`src/rtl/prog_counter_seq_ctrl.sv`:
```
`default_nettype none
// ============================================================================
// Module      : prog_counter_seq_ctrl
// Description : Interval sequencer driving an external prog_counter. It loads,
//               runs and re-arms the counter, and pulses tick/done/err.
//               Optional pause support is enabled with macro CNT_PAUSE_EN.
// Revision    : 1.0 - initial release
// ============================================================================
module prog_counter_seq_ctrl #(
    parameter int WIDTH = 8,
    parameter int REP_W = 8
) (
    input  logic             clk,
    input  logic             rst_n,
`ifdef CNT_PAUSE_EN
    input  logic             pause,
`endif
    input  logic             start,
    input  logic             stop,
    input  logic [WIDTH-1:0] cfg_period,
    input  logic             cfg_up,
    input  logic [REP_W-1:0] cfg_repeat,
    output logic             busy,
    output logic             tick,
    output logic             done,
    output logic             err,
    output logic             cnt_load,
    output logic             cnt_enable,
    output logic             cnt_up_down,
    output logic [WIDTH-1:0] cnt_load_value,
    output logic [WIDTH-1:0] cnt_max_count,
    input  logic [WIDTH-1:0] cnt_count,
    input  logic             cnt_tc,
    input  logic             cnt_zero
);

    typedef enum logic [1:0] {
        ST_IDLE  = 2'd0,
        ST_LOAD  = 2'd1,
        ST_RUN   = 2'd2
`ifdef CNT_PAUSE_EN
        ,ST_PAUSE = 2'd3
`endif
    } state_t;

    localparam logic [REP_W-1:0] c_rep_one = REP_W'(1);

    state_t             r_state;
    state_t             w_state_nxt;
    logic [WIDTH-1:0]   r_period;
    logic               r_up;
    logic [REP_W-1:0]   r_rem;
    logic [REP_W-1:0]   w_rem_nxt;
    logic               r_tick;
    logic               r_done;
    logic               r_err;
    logic               w_tick_nxt;
    logic               w_done_nxt;
    logic               w_err_nxt;
    logic               w_latch;
    logic               w_end;

    // The live count is status-only for this sequencer.
    logic               w_unused_count;
    assign w_unused_count = ^cnt_count;

    assign w_end = (r_up & cnt_tc) | (~r_up & cnt_zero);

    always_comb begin
        w_state_nxt = r_state;
        w_rem_nxt   = r_rem;
        w_tick_nxt  = 1'b0;
        w_done_nxt  = 1'b0;
        w_err_nxt   = 1'b0;
        w_latch     = 1'b0;
        if (stop) begin
            w_state_nxt = ST_IDLE;
        end else begin
            case (r_state)
                ST_IDLE: begin
                    if (start) begin
                        if (cfg_period == '0) begin
                            w_err_nxt = 1'b1;
                        end else begin
                            w_latch     = 1'b1;
                            w_rem_nxt   = cfg_repeat;
                            w_state_nxt = ST_LOAD;
                        end
                    end
                end
                ST_LOAD: begin
                    w_state_nxt = ST_RUN;
                end
                ST_RUN: begin
                    if (w_end) begin
                        w_tick_nxt = 1'b1;
                        if (r_rem == c_rep_one) begin
                            w_done_nxt  = 1'b1;
                            w_rem_nxt   = '0;
                            w_state_nxt = ST_IDLE;
                        end else begin
                            // A remaining count of zero means run until stopped.
                            if (r_rem != '0) begin
                                w_rem_nxt = r_rem - c_rep_one;
                            end
                            w_state_nxt = ST_LOAD;
                        end
                    end
`ifdef CNT_PAUSE_EN
                    else if (pause) begin
                        w_state_nxt = ST_PAUSE;
                    end
`endif
                end
`ifdef CNT_PAUSE_EN
                ST_PAUSE: begin
                    if (!pause) begin
                        w_state_nxt = ST_RUN;
                    end
                end
`endif
                default: begin
                    w_state_nxt = ST_IDLE;
                end
            endcase
        end
    end

    always_ff @(posedge clk or negedge rst_n) begin
        if (!rst_n) begin
            r_state  <= ST_IDLE;
            r_period <= '0;
            r_up     <= 1'b0;
            r_rem    <= '0;
            r_tick   <= 1'b0;
            r_done   <= 1'b0;
            r_err    <= 1'b0;
        end else begin
            r_state <= w_state_nxt;
            r_rem   <= w_rem_nxt;
            r_tick  <= w_tick_nxt;
            r_done  <= w_done_nxt;
            r_err   <= w_err_nxt;
            if (w_latch) begin
                r_period <= cfg_period;
                r_up     <= cfg_up;
            end
        end
    end

    assign busy           = (r_state != ST_IDLE);
    assign tick           = r_tick;
    assign done           = r_done;
    assign err            = r_err;
    assign cnt_load       = (r_state == ST_LOAD);
    assign cnt_enable     = (r_state == ST_RUN);
    assign cnt_up_down    = r_up;
    assign cnt_max_count  = r_period;
    assign cnt_load_value = r_up ? '0 : r_period;

endmodule
`default_nettype wire

```
`config.mk`:
```
export PLATFORM = asap7
export DESIGN_NAME = prog_counter_seq_ctrl
export DESIGN_NICKNAME = d
export VERILOG_FILES = /design/src/rtl/prog_counter_seq_ctrl.sv
export SDC_FILE = /design/constraint.sdc
export NUM_CORES = 1
export LEC_CHECK = 0
export BUFFER_PORTS_ARGS = -buffer_cell BUFx3_ASAP7_75t_R
export CORE_ASPECT_RATIO = 1.2
export CORE_UTILIZATION = 40
export CORNER = TC
export CTS_BUF_LIST = BUFx16f_ASAP7_75t_R
export DETAILED_ROUTE_END_ITERATION = 7
export PLACE_DENSITY = 0.67
export SLEW_MARGIN = 20
export SYNTH_ARGS = -nofsm -noshare
export SYNTH_HDL_FRONTEND = slang
export SYNTH_SLANG_ARGS = --single-unit
```
`constraint.sdc`:
```
# times in ps, capacitances in fF
create_clock -name clk -period 355 [get_ports clk]
set_clock_uncertainty 20 [all_clocks]
set_input_delay 35.5 -clock clk [delete_from_list [all_inputs] [get_ports clk]]
set_output_delay 35.5 -clock clk [all_outputs]
set_load 2 [all_outputs]
```
`asap7_excerpts/config.mk`:
```
# Some lines of asap7/config.mk
# A value set with ?= is a default, which the design's own settings replace.
export DONT_USE_CELLS          = *x1p*_ASAP7* *xp*_ASAP7*
export DONT_USE_CELLS          += SDF* ICG*
export IO_PLACER_H             ?= M4
export IO_PLACER_V             ?= M5
export MIN_ROUTING_LAYER       ?= M2
export MIN_CLK_ROUTING_LAYER   ?= M4
export MAX_ROUTING_LAYER       ?= M7
```
`asap7_excerpts/tech.lef`:
```
# Some lines of asap7/lef/asap7_tech_1x_201209.lef
LAYER M1
  TYPE ROUTING ;
  DIRECTION VERTICAL ;
  PITCH 0.036 ;
  WIDTH 0.018 ;
END M1
LAYER M2
  TYPE ROUTING ;
  DIRECTION HORIZONTAL ;
  WIDTH 0.018 ;
  PITCH 0.045 0.036 ;
END M2
LAYER M3
  TYPE ROUTING ;
  DIRECTION VERTICAL ;
  PITCH 0.036 ;
  WIDTH 0.018 ;
END M3
LAYER M4
  TYPE ROUTING ;
  DIRECTION HORIZONTAL ;
  PITCH 0.048 ;
  WIDTH 0.024 ;
END M4
LAYER M5
  TYPE ROUTING ;
  DIRECTION VERTICAL ;
  PITCH 0.048 ;
  WIDTH 0.024 ;
END M5
LAYER M6
  TYPE ROUTING ;
  DIRECTION HORIZONTAL ;
  PITCH 0.064 ;
  WIDTH 0.032 ;
END M6
LAYER M7
  TYPE ROUTING ;
  DIRECTION VERTICAL ;
  PITCH 0.064 ;
  WIDTH 0.032 ;
  TYPE ROUTING ;
  DIRECTION VERTICAL ;
END M7
# Some lines of asap7/lef/asap7sc7p5t_28_R_1x_220121a.lef
SITE asap7sc7p5t
  CLASS CORE ;
  SIZE 0.054 BY 0.270 ;
END asap7sc7p5t
```
`asap7_excerpts/setRC.tcl`:
```
# Some lines of asap7/setRC.tcl
# kohm/um and fF/um, for estimates until the routed wires are extracted.
set_layer_rc -layer M2 -resistance 4.62311E-02 -capacitance 1.84542E-01
set_layer_rc -layer M3 -resistance 3.63251E-02 -capacitance 1.53955E-01
set_layer_rc -layer M4 -resistance 2.03083E-02 -capacitance 1.89434E-01
set_layer_rc -layer M5 -resistance 1.93005E-02 -capacitance 1.71593E-01
set_layer_rc -layer M6 -resistance 1.18619E-02 -capacitance 1.76146E-01
set_layer_rc -layer M7 -resistance 1.25311E-02 -capacitance 1.47030E-01
set_wire_rc -signal -resistance 3.23151E-02 -capacitance 1.73323E-01
set_wire_rc -clock -resistance 5.13971E-02 -capacitance 1.44549E-01
```
`asap7_excerpts/cells.lib`:
```
/* Parts of the Liberty data used for synthesis and timing (excerpt, values as in the source).
   Cells: for some kinds of gate, the type with the most total area after synthesis of the first
   run. It also covers part of the worst setup path after synthesis of the first run. Some of that
   path's arcs have their delay table, in full. Where several tables fit an arc's edges, the slowest
   sets its delay; tables that set no delay on this path are left out. Units and nominal conditions,
   the same in each file, are given once. Everything else is left out. */
/* asap7/lib/NLDM/asap7sc7p5t_AO_RVT_TT_nldm_211120.lib.gz */
library (asap7sc7p5t_AO_RVT_TT_nldm_211120) {
  delay_model : table_lookup;
  capacitive_load_unit (1,ff);
  leakage_power_unit : "1pW";
  time_unit : "1ps";
  voltage_unit : "1V";
  nom_temperature : 25;
  nom_voltage : 0.7;
  operating_conditions (PVT_0P7V_25C) {
    process : 1;
    temperature : 25;
    voltage : 0.7;
  }
  lu_table_template (delay_template_7x7_x1) {
    variable_1 : input_net_transition;
    variable_2 : total_output_net_capacitance;
  }
  cell (AO21x1_ASAP7_75t_R) {
    area : 0.08748;
    leakage_power () {
      value : 121.333;
    }
    pin (Y) {
      direction : output;
      function : "(A1 * A2) + (B)";
    }
    pin (A1) {
      direction : input;
      capacitance : 0.556025;
    }
    pin (A2) {
      direction : input;
      capacitance : 0.57002;
    }
    pin (B) {
      direction : input;
      capacitance : 0.570737;
    }
  }
  cell (AO32x1_ASAP7_75t_R) {
    area : 0.11664;
    pin (Y) {
      direction : output;
      function : "(A1 * A2 * A3) + (B1 * B2)";
      timing () {
        related_pin : "B1";
        timing_sense : positive_unate;
        timing_type : combinational;
        when : "(A1 * A2 * !A3 * B2)";
        cell_fall (delay_template_7x7_x1) {
          index_1 ("5, 10, 20, 40, 80, 160, 320");
          index_2 ("0.72, 1.44, 2.88, 5.76, 11.52, 23.04, 46.08");
          values ( \
            "28.1341, 31.5512, 37.2721, 47.3542, 66.3508, 103.86, 178.565", \
            "29.5465, 33.0748, 38.6973, 48.7076, 67.7304, 105.217, 179.944", \
            "32.463, 35.9005, 41.6236, 51.7072, 70.7364, 108.23, 182.956", \
            "38.9899, 42.4135, 48.0494, 58.1368, 77.1739, 114.661, 189.391", \
            "48.9623, 52.5583, 58.47, 68.7545, 87.906, 125.388, 200.053", \
            "62.83, 66.6937, 72.8497, 83.2436, 102.449, 140.196, 214.97", \
            "81.551, 85.9403, 92.5826, 103.306, 122.666, 160.253, 235.285" \
          );
        }
      }
    }
    pin (A1) {
      direction : input;
      capacitance : 0.502399;
    }
    pin (A2) {
      direction : input;
      capacitance : 0.416872;
    }
    pin (A3) {
      direction : input;
      capacitance : 0.465327;
    }
    pin (B1) {
      direction : input;
      capacitance : 0.443051;
    }
    pin (B2) {
      direction : input;
      capacitance : 0.401133;
    }
  }
}
/* asap7/lib/NLDM/asap7sc7p5t_INVBUF_RVT_TT_nldm_220122.lib.gz */
library (asap7sc7p5t_INVBUF_RVT_TT_nldm_211120) {
  lu_table_template (delay_template_7x7_x1) {
    variable_1 : input_net_transition;
    variable_2 : total_output_net_capacitance;
  }
  cell (INVx2_ASAP7_75t_R) {
    area : 0.05832;
    pin (Y) {
      direction : output;
      function : "!A";
      timing () {
        related_pin : "A";
        timing_sense : negative_unate;
        timing_type : combinational;
        cell_fall (delay_template_7x7_x1) {
          index_1 ("5, 10, 20, 40, 80, 160, 320");
          index_2 ("1.44, 2.88, 5.76, 11.52, 23.04, 46.08, 92.16");
          values ( \
            "5.72438, 8.12161, 12.8499, 22.1735, 40.862, 78.2716, 153.012", \
            "7.30973, 9.83937, 14.5092, 23.8839, 42.5137, 79.938, 154.639", \
            "9.59509, 12.9774, 18.1067, 27.4291, 46.1422, 83.5147, 158.124", \
            "12.5998, 17.2747, 24.2315, 34.7631, 53.3924, 90.5851, 165.239", \
            "16.4394, 22.9061, 32.6405, 46.77, 67.9027, 104.956, 179.416", \
            "21.1929, 30.1373, 43.4081, 62.7872, 91.71, 134.283, 208.809", \
            "26.7563, 38.9331, 57.5861, 84.5454, 124.127, 182.486, 267.653" \
          );
        }
      }
    }
    pin (A) {
      direction : input;
      capacitance : 1.19281;
    }
  }
}
/* asap7/lib/NLDM/asap7sc7p5t_SEQ_RVT_TT_nldm_220123.lib */
library (asap7sc7p5t_SEQ_RVT_TT_nldm_220123) {
  lu_table_template (delay_template_7x7) {
    variable_1 : input_net_transition;
    variable_2 : total_output_net_capacitance;
  }
  cell (DFFASRHQNx1_ASAP7_75t_R) {
    area : 0.37908;
    leakage_power () {
      value : 288.555;
    }
    pin (QN) {
      direction : output;
      function : "IQN";
      timing () {
        related_pin : "CLK";
        timing_sense : non_unate;
        timing_type : rising_edge;
        cell_rise (delay_template_7x7) {
          index_1 ("5, 10, 20, 40, 80, 160, 320");
          index_2 ("0.72, 1.44, 2.88, 5.76, 11.52, 23.04, 46.08");
          values ( \
            "51.286, 56.4726, 65.0016, 79.1087, 103.387, 149.391, 240.437", \
            "53.0107, 58.1956, 66.7304, 80.8384, 105.117, 151.12, 242.151", \
            "56.3661, 61.5683, 70.0939, 84.197, 108.496, 154.343, 245.679", \
            "61.9452, 67.1315, 75.668, 89.7751, 114.05, 160.054, 251.087", \
            "69.8395, 75.034, 83.5705, 97.6775, 121.97, 167.944, 259.157", \
            "80.5917, 85.7686, 94.3048, 108.414, 132.658, 178.637, 269.669", \
            "94.6007, 99.7828, 108.309, 122.414, 146.703, 192.672, 283.54" \
          );
        }
      }
    }
    pin (CLK) {
      direction : input;
      capacitance : 0.462899;
    }
    pin (D) {
      direction : input;
      capacitance : 0.561679;
    }
    pin (RESETN) {
      direction : input;
      capacitance : 0.73979;
    }
    pin (SETN) {
      direction : input;
      capacitance : 1.07945;
    }
    ff (IQN,IQNN) {
      clear : "!SETN";
      clocked_on : "CLK";
      next_state : "!D";
      preset : "!RESETN";
    }
  }
}
/* asap7/lib/NLDM/asap7sc7p5t_SIMPLE_RVT_TT_nldm_211120.lib.gz */
library (asap7sc7p5t_SIMPLE_RVT_TT_nldm_211120) {
  cell (AND2x2_ASAP7_75t_R) {
    area : 0.08748;
    leakage_power () {
      value : 149.786;
    }
    pin (Y) {
      direction : output;
      function : "(A * B)";
    }
    pin (A) {
      direction : input;
      capacitance : 0.483326;
    }
    pin (B) {
      direction : input;
      capacitance : 0.526322;
    }
  }
}
```
Use of the excerpt's cells after synthesis of the first run

Instances and area:

| cell             | count | area of all instances (um^2) |
|---|---|---|
| DFFASRHQNx1      | 22    | 8.340 |
| AO21x1           | 14    | 1.225 |
| AND2x2           | 12    | 1.050 |
| AO32x1           | 3     | 0.350 |
| INVx2            | 1     | 0.058 |
| other types (23) | 93    | 8.106 |
| all cells        | 145   | 19.129 |

Worst setup path after synthesis of the first run, arc by arc

Ideal clock, no wire load.

Path type: reg2reg
Clock arrival at the launching flip-flop: 0.0 ps

Arcs:

| cell        | pins    | edges      | slew at the input (ps) | fanout | output load (fF) | arc delay (ps) |
|---|---|---|---|---|---|---|
| DFFASRHQNx1 | CLK->QN | rise->rise | 0.0                    | 6      | 5.22             | 74.7 |
| INVx2       | A->Y    | rise->fall | 58.8                   | 6      | 4.02             | 23.2 |
| OA211x2     | C->Y    | fall->fall | 26.2                   | 1      | 0.47             | 41.7 |
| OR5x1       | D->Y    | fall->fall | 12.3                   | 1      | 0.63             | 45.7 |
| BUFx3       | A->Y    | fall->fall | 15.5                   | 8      | 6.68             | 27.4 |
| AO21x1      | B->Y    | fall->fall | 19.5                   | 1      | 0.44             | 23.3 |
| AO32x1      | B1->Y   | fall->fall | 9.3                    | 1      | 0.56             | 28.6 |

Data arrival time: 264.6 ps
Required time: 326.3 ps
Slack: 61.7 ps

==> results.yml, run 1 <==
timing:
  hold_viol: 0
  slew_violations: 0
  rsz0062_at_grt: "no"
  slew-limit-headroom_pct: 73.3
  worstMarginPinSlew_ps: 85.3
  setup_viol: 0
  tns_ps: 0
  fmax_mhz: 3130
  period_needed_ps: 319
  fin_ws_ps: 35.8
  fin_crit_sh_pct: 89.9
setup_path:
  worst_setup_path_end_kind: "register"
  crit_path_max_fanout: 8
  cp-start-kind: "register"
  reg2reg_slack_ps: 36
  worst-r2r-cell-count: 5
  worstSetupPathType: "reg2reg"
  worst_ep_arrival_time_ps: 330
  r2r_start: "cnt_up_down$_DFFE_PN0P_"
  r2r-end: "r_rem[1]$_DFFE_PN0P_"
  required_ps: 365
worst_hold_path:
  hold_end: "cnt_max_count[7]$_DFFE_PN0P_"
  hold_path.class: "in2reg"
  min_path_cells: 2
  hp-start: "cfg_period[7]"
layout:
  final_common_cell: "BUFx3"
  drive_gt1_share_pct: 39.3
  diodes: 0
  final_nets: 247
  final_cell_mix: "BUFx3 (47), INVx1 (23), DFFASRHQNx1 (22), TIEHIx1 (22), AO21x1 (14)"
  fillers: 274
  syn_to_final_growth_pct: 38.5
  final_cell_count_no_fill: 268
place:
  portBuffers: 45
  place_inst: 262
  pre_cts_ws_ps: 39.0
  gp_congestion: 0.495
  hpwl_um: 320
synthesis:
  synthFlopType: "DFFASRHQNx1"
  yosysWarnings: 1
  async_reset_ff_share_pct: 100
  synth_area_um2: 19.1
  syn_area_per_cell_um2: 0.132
  synth_cell_types: 28
  synth_seq_cells: 22
  synthCells: 145
  synth_seq_area_share_pct: 43.6
detailed_routing:
  dr.first_iter.drc_count: 21
  vias_per_cell: 5.85
  final_antenna_net_count: 0
  vias: 1568
  wl_per_cell_um: 1.52
  drc: 0
  drtPass1Iterations: 4
  routed_wirelength_um: 408
clocking:
  clock-sinks: 22
  cts_buffers: 3
  h-tree-depth: 1
  cts_tree: "built"
  clkSlewWorstSetupHoldPaths_ps: 11
  cts_max_path_buffers: 2
  clkLatencyLatePin_ps: 37
  cts_root_buf: "BUFx16f"
pwr:
  ir_worst_vdd_mv: 2.50
  power_switching_uw: 96.6
  powerDensity_nw_per_um2: 11100
  p_leak_nw: 19.6
  p_int_uw: 199
  p_sw_share_pct: 32.7
  power_frac_comb_pct: 36.0
  seqPwrFrac_pct: 35.1
  clkPwrFrac_pct: 28.9
global_route:
  grt_pass1_wl_um: 674
  grt_util_all_layers_pct: 6.73
  grt.overflow.total: 0
  grt_pass1_vias: 1573
  grt_max_degree: 23
floorplanning:
  initial_core_util_pct: 41.9
  rows: 27
  chipHeight_um: 9.57
  io_pins: 54
  core-area_um2: 45.7
  dieArea_um2: 79.6
  dieWidth_um: 8.31
status:
  status: "finished, final reports clean"
flow_run:
  maxCapViolCount: 0
[layer usage]
metal,wire [µm],global-route usage (%)
M5,33,3.50
M4,40,2.29
M7,0,0
M3,197,14.0
M2,136,13.2
M6,0,0
[sequential cells by signal (all words and copies together) (netlist names)]
name,count
r_rem,8
done,1
cnt_up_down,1
cnt_max_count,8
tick,1
err,1
r_state,2
[worst max-delay path by stage]
| stage | from | end | slack (ps) | cells past startpoint |
|---|---|---|---|---|
| CTS | cnt_up_down$_DFFE_PN0P_ | r_rem[1]$_DFFE_PN0P_ | 37 | 5 |
| global placement | cnt_up_down$_DFFE_PN0P_ | r_rem[1]$_DFFE_PN0P_ | 42 | 5 |
| floorplan | r_state[1]$_DFFE_PN0P_ | r_rem[1]$_DFFE_PN0P_ | 62 | 6 |
| global route | cnt_up_down$_DFFE_PN0P_ | r_rem[1]$_DFFE_PN0P_ | 28 | 5 |
| detailed placement | r_rem[4]$_DFFE_PN0P_ | r_rem[1]$_DFFE_PN0P_ | 39 | 5 |
| finish | cnt_up_down$_DFFE_PN0P_ | r_rem[1]$_DFFE_PN0P_ | 36 | 5 |
[power by group through the flow]
stage | Sequential, mW | Clock [mW] | Combinational [mW]
floorplan | 0.101 | 0 | 0.0737
global placement | 0.104 | 0 | 0.105
detailed placement | 0.105 | 0 | 0.106
CTS | 0.104 | 0.0863 | 0.107
global route | 0.105 | 0.0880 | 0.112
finish | 0.104 | 0.0852 | 0.106
[per-stage QoR]
step	cell area [µm²]	hold WS, ps	utilization, %	power [mW]
floorplan	20.0	-5.66	-	0.174
global placement	25.3	24.2	55.4	0.209
detailed placement	25.3	24.5	55.4	0.211
CTS	26.5	0.229	58.0	0.297
global route	26.5	0.596	58.0	0.305
finish	26.5	0.484	58.0	0.295
[cells by family after synthesis]
| logic type | synth area share (%) |
|---|---|
| other cells | 0.229 |
| compound gates | 21.0 |
| flops | 43.6 |
| simple gates | 26.6 |
| buf+inv | 8.54 |
[cell usage after synthesis (all sizes together) (3+ instances only)]
cell / n / area (µm²)
OA21: 8 / 0.816
INV: 24 / 1.06
OAI21: 4 / 0.467
AO32: 3 / 0.350
OAI22: 3 / 0.437
AND3: 5 / 0.437
BUF: 6 / 0.569
OA211: 5 / 0.583
AND2: 12 / 1.05
AND4: 5 / 0.525
DFFASRHQN: 22 / 8.34
NOR2: 12 / 1.05
AO21: 14 / 1.22
NAND2: 11 / 1.02
[critical path, stage by stage, from the launching register on]
cell	delay [ps]
DFFASRHQNx1	86
NAND2x1	22
OA211x2	39
OR5x1	79
AO21x1	34
AO32x1	30
[cell type report]
type / instances / area [µm²] / share of cell area (%)
well taps: 54 / 1.57 / 5.94
multi-input cells: 92 / 9.11 / 34.4
repair buffers: 51 / 4.48 / 16.9
flip-flops and latches: 22 / 8.34 / 31.5
clock buffers: 3 / 0.962 / 3.63
tie cells: 22 / 0.962 / 3.63
inverters: 24 / 1.06 / 4.02
[what timing repair did]
action                                 4_1_cts  5_1_grt
setup buffers                                0        0
endpoints found under the hold margin       24        0
hold buffers                                 3        0
resized for setup                            0        0
(Power assumes the default switching activity.)
==> run 2: changes to the inputs <==
ABC_AREA = 1   (was unset)
CAP_MARGIN = 20   (was unset)
CORE_UTILIZATION = 25   (was 40)
PLACE_DENSITY = 0.46   (was 0.67)
==> results.yml, run 2 <==
setup_path:
  crit_path_max_fanout: 9
  worstSetupPathType: "reg2reg"
  worst-r2r-cell-count: 7
  slowest_delay_ps: 74
  reg2reg_slack_ps: 55
  worst_ep_arrival_time_ps: 297
  slowest_stage: "DFFASRHQNx1"
  r2r_start: "r_rem[2]$_DFFE_PN0P_"
  r2r-end: "r_rem[4]$_DFFE_PN0P_"
  cpMostUsedCell: "NOR2x1"
  cp-start-kind: "register"
  cp_cell_sequence: "NAND2x1 > NOR2x1 > NOR2x1 > NAND3x2 > NAND2x2 > INVx4 > OAI21x1"
  required_ps: 351
  worst_setup_path_end_kind: "register"
timing:
  period_needed_ps: 300
  tns_ps: 0
  fmax_mhz: 3330
  fin_crit_sh_pct: 84.6
  setup_viol: 0
  hold_viol: 3
  whs_ps: -1.34
  fin_ws_ps: 54.6
  rsz0062_at_grt: "no"
  slew-limit-headroom_pct: 70.5
  worstMarginPinSlew_ps: 94.4
  slew_violations: 0
pwr:
  powerDensity_nw_per_um2: 12100
  p_leak_nw: 20.2
  p_total_uw: 357
  ir_worst_vdd_mv: 2.77
synthesis:
  yosysWarnings: 1
  synthFlopType: "DFFASRHQNx1"
  yosysTopAreaCell: "DFFASRHQNx1"
  synth_seq_cells: 22
  syn_area_per_cell_um2: 0.131
  synth.top_cell.area_share_pct: 39.0
  synthCells: 163
  synth.top_cells.by_count: "NOR2x1 (32), INVx1 (25), DFFASRHQNx1 (22)"
  synthTopCellsByArea: "DFFASRHQNx1 (39%), NOR2x1 (13%), OAI21x1 (6.5%), AO21x1 (5.7%), NAND2x1 (5.7%)"
  yosysMostFrequentCell: "NOR2x1"
  synth_cell_types: 26
  synth_area_um2: 21.4
  async_reset_ff_share_pct: 100
  synth_seq_area_share_pct: 39.0
floorplanning:
  rows: 37
  dieArea_um2: 127
  dieWidth_um: 10.4
  core-area_um2: 83.6
  chipHeight_um: 12.1
  initial_core_util_pct: 25.6
  io_pins: 54
flow_run:
  maxCapViolCount: 0
layout:
  diodes: 0
  stdcell_area_um2: 29.5
  final_cell_count_no_fill: 310
  fillers: 443
  final_nets: 268
  syn_to_final_growth_pct: 37.7
  final_common_cell: "BUFx3"
  drive_gt1_share_pct: 32.6
  finalCoreUtilization_pct: 35.3
  final_cell_mix: "BUFx3 (47), NOR2x1 (32), INVx1 (25)"
place:
  placed_area_um2: 28.0
  portBuffers: 45
  hpwl_um: 351
  place_inst: 300
  pre_cts_ws_ps: 47.5
  gp_congestion: 0.502
status:
  status: "finished, violations left"
  violations: "hold timing"
global_route:
  grt_util_all_layers_pct: 4.40
  grt_pass1_vias: 1446
  grt.overflow.total: 0
  grt_pass1_wl_um: 719
  grt_max_degree: 23
detailed_routing:
  wl_m3_um: 205
  dr.first_iter.drc_count: 14
  vias: 1491
  routed-wl-m4_um: 35
  drc: 0
  wl_m2_um: 182
  top_layer: "M5"
  wl_per_cell_um: 1.41
  drtPass1Iterations: 2
  vias_per_cell: 4.81
  final_antenna_net_count: 0
  routed_wirelength_um: 438
clocking:
  cts_setup_buffers: 0
  cts_buffers: 3
  cts_tree: "built"
  clkSlewWorstSetupHoldPaths_ps: 11
  clkLatencyLatePin_ps: 37
  h-tree-depth: 1
  cts_max_path_buffers: 2
  clock-sinks: 22
  cts_root_buf: "BUFx16f"
worst_hold_path:
  hold_path.class: "in2async"
==> run 2: cell types whose count changed after synthesis, sizes merged, moves of 3 or more <==
cell   before  now
XOR2        0    3
NAND2      11   15
NAND3       0    7
OAI21       4   12
AND4        5    0
AND2       12    5
OAI22       3    0
AOI21       0    5
INV        24   28
AO32        3    0
OA21        8    3
NOR2       12   34
OA211       5    0
==> run 2: final cells by class <==
class	count	area [µm²]	area share (%)
clock buffer	3	0.962	3.26
multi-input combinational	107	11.1	37.7
inverter	28	1.34	4.55
sequential	22	8.34	28.3
tie	22	0.962	3.26
clock inverter	1	0.0583	0.198
timing repair buffer	53	4.55	15.4
tap	74	2.16	7.32
==> run 2: logic make-up (layout without fill, tap and decap cells) <==
group | count (synthesis) | count (layout) | share of synthesized area (%)
other cells | 1 | 22 | 0.204
simple gates | 68 | 68 | 31.9
xor+xnor | 3 | 3 | 2.25
compound gates | 36 | 36 | 17.7
buf+inv | 33 | 85 | 8.92
flops | 22 | 22 | 39.0
==> run 2: worst max path at each step <==
stage	startpoint	end	slack [ps]	cells after the start
final	r_rem[2]$_DFFE_PN0P_	r_rem[4]$_DFFE_PN0P_	55	7
after global routing	r_rem[2]$_DFFE_PN0P_	r_rem[1]$_DFFE_PN0P_	39	7
after CTS	r_rem[2]$_DFFE_PN0P_	r_rem[2]$_DFFE_PN0P_	52	7
after detailed placement	r_rem[2]$_DFFE_PN0P_	r_rem[2]$_DFFE_PN0P_	48	7
after global placement	r_rem[2]$_DFFE_PN0P_	r_rem[2]$_DFFE_PN0P_	49	7
after floorplan	r_rem[2]$_DFFE_PN0P_	r_rem[2]$_DFFE_PN0P_	67	7
==> run 2: routing by layer <==
metal  GRT usage, %  vias up
M1                -      628
M2             9.72      789
M3             8.80       59
M4             1.65       15
M5             1.36        0
M6                0        0
M7                0        -
==> run 2: repair_timing <==
item,CTS,global route
endpoints found under the setup margin,0,0
gates resized for setup,0,0
hold buffers,5,1
endpoints found under the hold margin,26,1
==> run 2: critical path: cells and delay by family, from the launching register on <==
family / cells / cell delay, ps
simple gates: 5 / 152
compound gates: 1 / 14
flops: 1 / 74
buf+inv: 1 / 17
==> run 2: where the power goes <==
group	leakage, nW	total, mW	switching (mW)	internal [mW]
registers	3.65	0.113	0.0251	0.0876
clock network	1.59	0.0886	0.0293	0.0593
logic	14.9	0.156	0.0826	0.0730
==> run 3: changes to the inputs <==
PLACE_DENSITY = 0.48   (was 0.46)
clock period = 260 ps   (was 355 ps; I/O delays follow)
==> results.yml, run 3 (synthesis gave the netlist of run 2 again) <==
layout:
  stdcell_area_um2: 33.6
  syn_to_final_growth_pct: 56.9
  finalCoreUtilization_pct: 40.2
  final_nets: 308
  final_common_cell: "BUFx3"
  diodes: 0
  final_cell_mix: "BUFx3 (73), NOR2x1 (31), INVx1 (24)"
  drive_gt1_share_pct: 43.8
  fillers: 467
timing:
  period_needed_ps: 256
  fin_crit_sh_pct: 98.3
  rsz0062_at_grt: "yes"
  fmax_mhz: 3910
  slew-limit-headroom_pct: 69.2
  hold_viol: 0
  worstMarginPinSlew_ps: 98.4
  setup_viol: 0
  slew_violations: 0
  whs_ps: 4.35
pwr:
  p_leak_nw: 26.6
  ir_worst_vdd_mv: 5.66
  power_switching_uw: 205
  p_int_uw: 356
  powerDensity_nw_per_um2: 16700
  seqPwrFrac_pct: 25.6
  p_total_uw: 561
  p_sw_share_pct: 36.5
  power_frac_comb_pct: 52.7
  clkPwrFrac_pct: 21.7
floorplanning:
  dieWidth_um: 10.4
  io_pins: 54
  initial_core_util_pct: 25.6
  rows: 37
  dieArea_um2: 127
  chipHeight_um: 12.1
  core-area_um2: 83.6
clocking:
  cts_max_path_buffers: 2
  clock-sinks: 22
  cts_buffers: 3
  cts_tree: "built"
  h-tree-depth: 1
  clkSlewWorstSetupHoldPaths_ps: 13
  clkLatencyLatePin_ps: 38
  cts_root_buf: "BUFx16f"
place:
  gp_congestion: 0.493
  portBuffers: 45
  hpwl_um: 369
  placed_area_um2: 30.8
setup_path:
  cp_cell_sequence: "INVx3 > NOR2x2 > BUFx6f > BUFx4f > BUFx3"
  required_ps: 214
  crit_buf_inv: 4
  slowest_stage: "DFFASRHQNx1"
  startpoint: "r_state[0]$_DFFE_PN0P_"
  worst_setup_path_end_kind: "primary output"
  worst_ep_arrival_time_ps: 210
  slowest_delay_ps: 69
  cp-start-kind: "register"
  r2r_start: "r_state[0]$_DFFE_PN0P_"
  critPathTopFamily: "buffers and inverters"
  crit_path_max_fanout: 5
  worstSetupPathType: "reg2out"
worst_hold_path:
  hold_path.class: "in2reg"
  hp-start: "start"
detailed_routing:
  dr.first_iter.drc_count: 22
  vias: 1689
  wl_m2_um: 184
  wl_per_cell_um: 1.35
  routed_wirelength_um: 471
  wl_m3_um: 234
  drc: 0
  drtPass1Iterations: 2
  vias_per_cell: 4.83
  final_antenna_net_count: 0
  routed-wl-m4_um: 38
flow_run:
  maxCapViolCount: 0
global_route:
  grt.overflow.total: 0
  grt_max_degree: 23
  grt_pass1_wl_um: 736
  grt_util_all_layers_pct: 4.50
  grt_pass1_vias: 1559
status:
  status: "finished, final reports clean"
[run 3: cell count changes in the layout (fill, tap and decap cells not counted), sizes merged]
| cell | previous run | this run |
|---|---|---|
| BUF | 56 | 96 |
[run 3: final cells by class]
| class | instances | area [µm²] | share of cell area, % |
|---|---|---|---|
| multi-input cells | 107 | 11.3 | 33.8 |
| repair buffers | 93 | 8.40 | 25.0 |
| flip-flops and latches | 22 | 8.34 | 24.8 |
| well taps | 74 | 2.16 | 6.43 |
| inverters | 28 | 1.36 | 4.04 |
| clock buffers | 3 | 0.962 | 2.87 |
| tie cells | 22 | 0.962 | 2.87 |
| clock inverters | 1 | 0.0583 | 0.174 |
[run 3: through the flow]
step	TNS [ps]	cells	setup WS (ps)
final	0	350	4.39
after global routing	-2.19	350	-1.16
after detailed placement	-33.3	326	-7.74
after global placement	-29.3	326	-7.73
after CTS	0	345	0.800
after floorplan	-101	184	-15.7
[run 3: per-layer routing]
layer,global-route usage [%],share of wire (%),vias to the layer above
M1,-,-,708
M2,9.80,39,903
M3,9.45,50,64
M4,1.68,8.1,14
M5,0.975,2.8,0
M6,0,0,0
M7,0,0,-
[run 3: path summary, 6_finish.rpt]
check | to | slack (ps) | depth (start not counted)
min in group asynchronous | r_rem[2]$_DFFE_PN0P_ | 12 | 3
min | err$_DFF_PN0_ | 4 | 3
max | cnt_enable | 4 | 5
min reg2reg | r_rem[4]$_DFFE_PN0P_ | 58 | 2
max reg2reg | cnt_max_count[7]$_DFFE_PN0P_ | 5 | 7
max in group asynchronous | cnt_max_count[1]$_DFFE_PN0P_ | 185 | 3
[run 3: what timing repair did]
item,in CTS,in global routing
setup buffers,3,4
resized for setup,0,5
cloned,0,1
pin swaps,1,6
endpoints found under the setup margin,12,15
hold endpoints to repair,32,0
hold buffers,12,0
[run 3: tightest hold or removal path, stage by stage]
cell	delay (ps)
BUFx3	15
AND3x1	15
AND2x2	19
[run 3: power groups by stage]
stage          logic, mW  clock network [mW]  registers (mW)
2_1_floorplan      0.163                   0           0.153
3_3_place_gp       0.281                   0           0.145
3_5_place_dp       0.281                   0           0.145
4_1_cts            0.289               0.123           0.144
5_1_grt            0.310               0.126           0.146
6_report           0.296               0.122           0.144
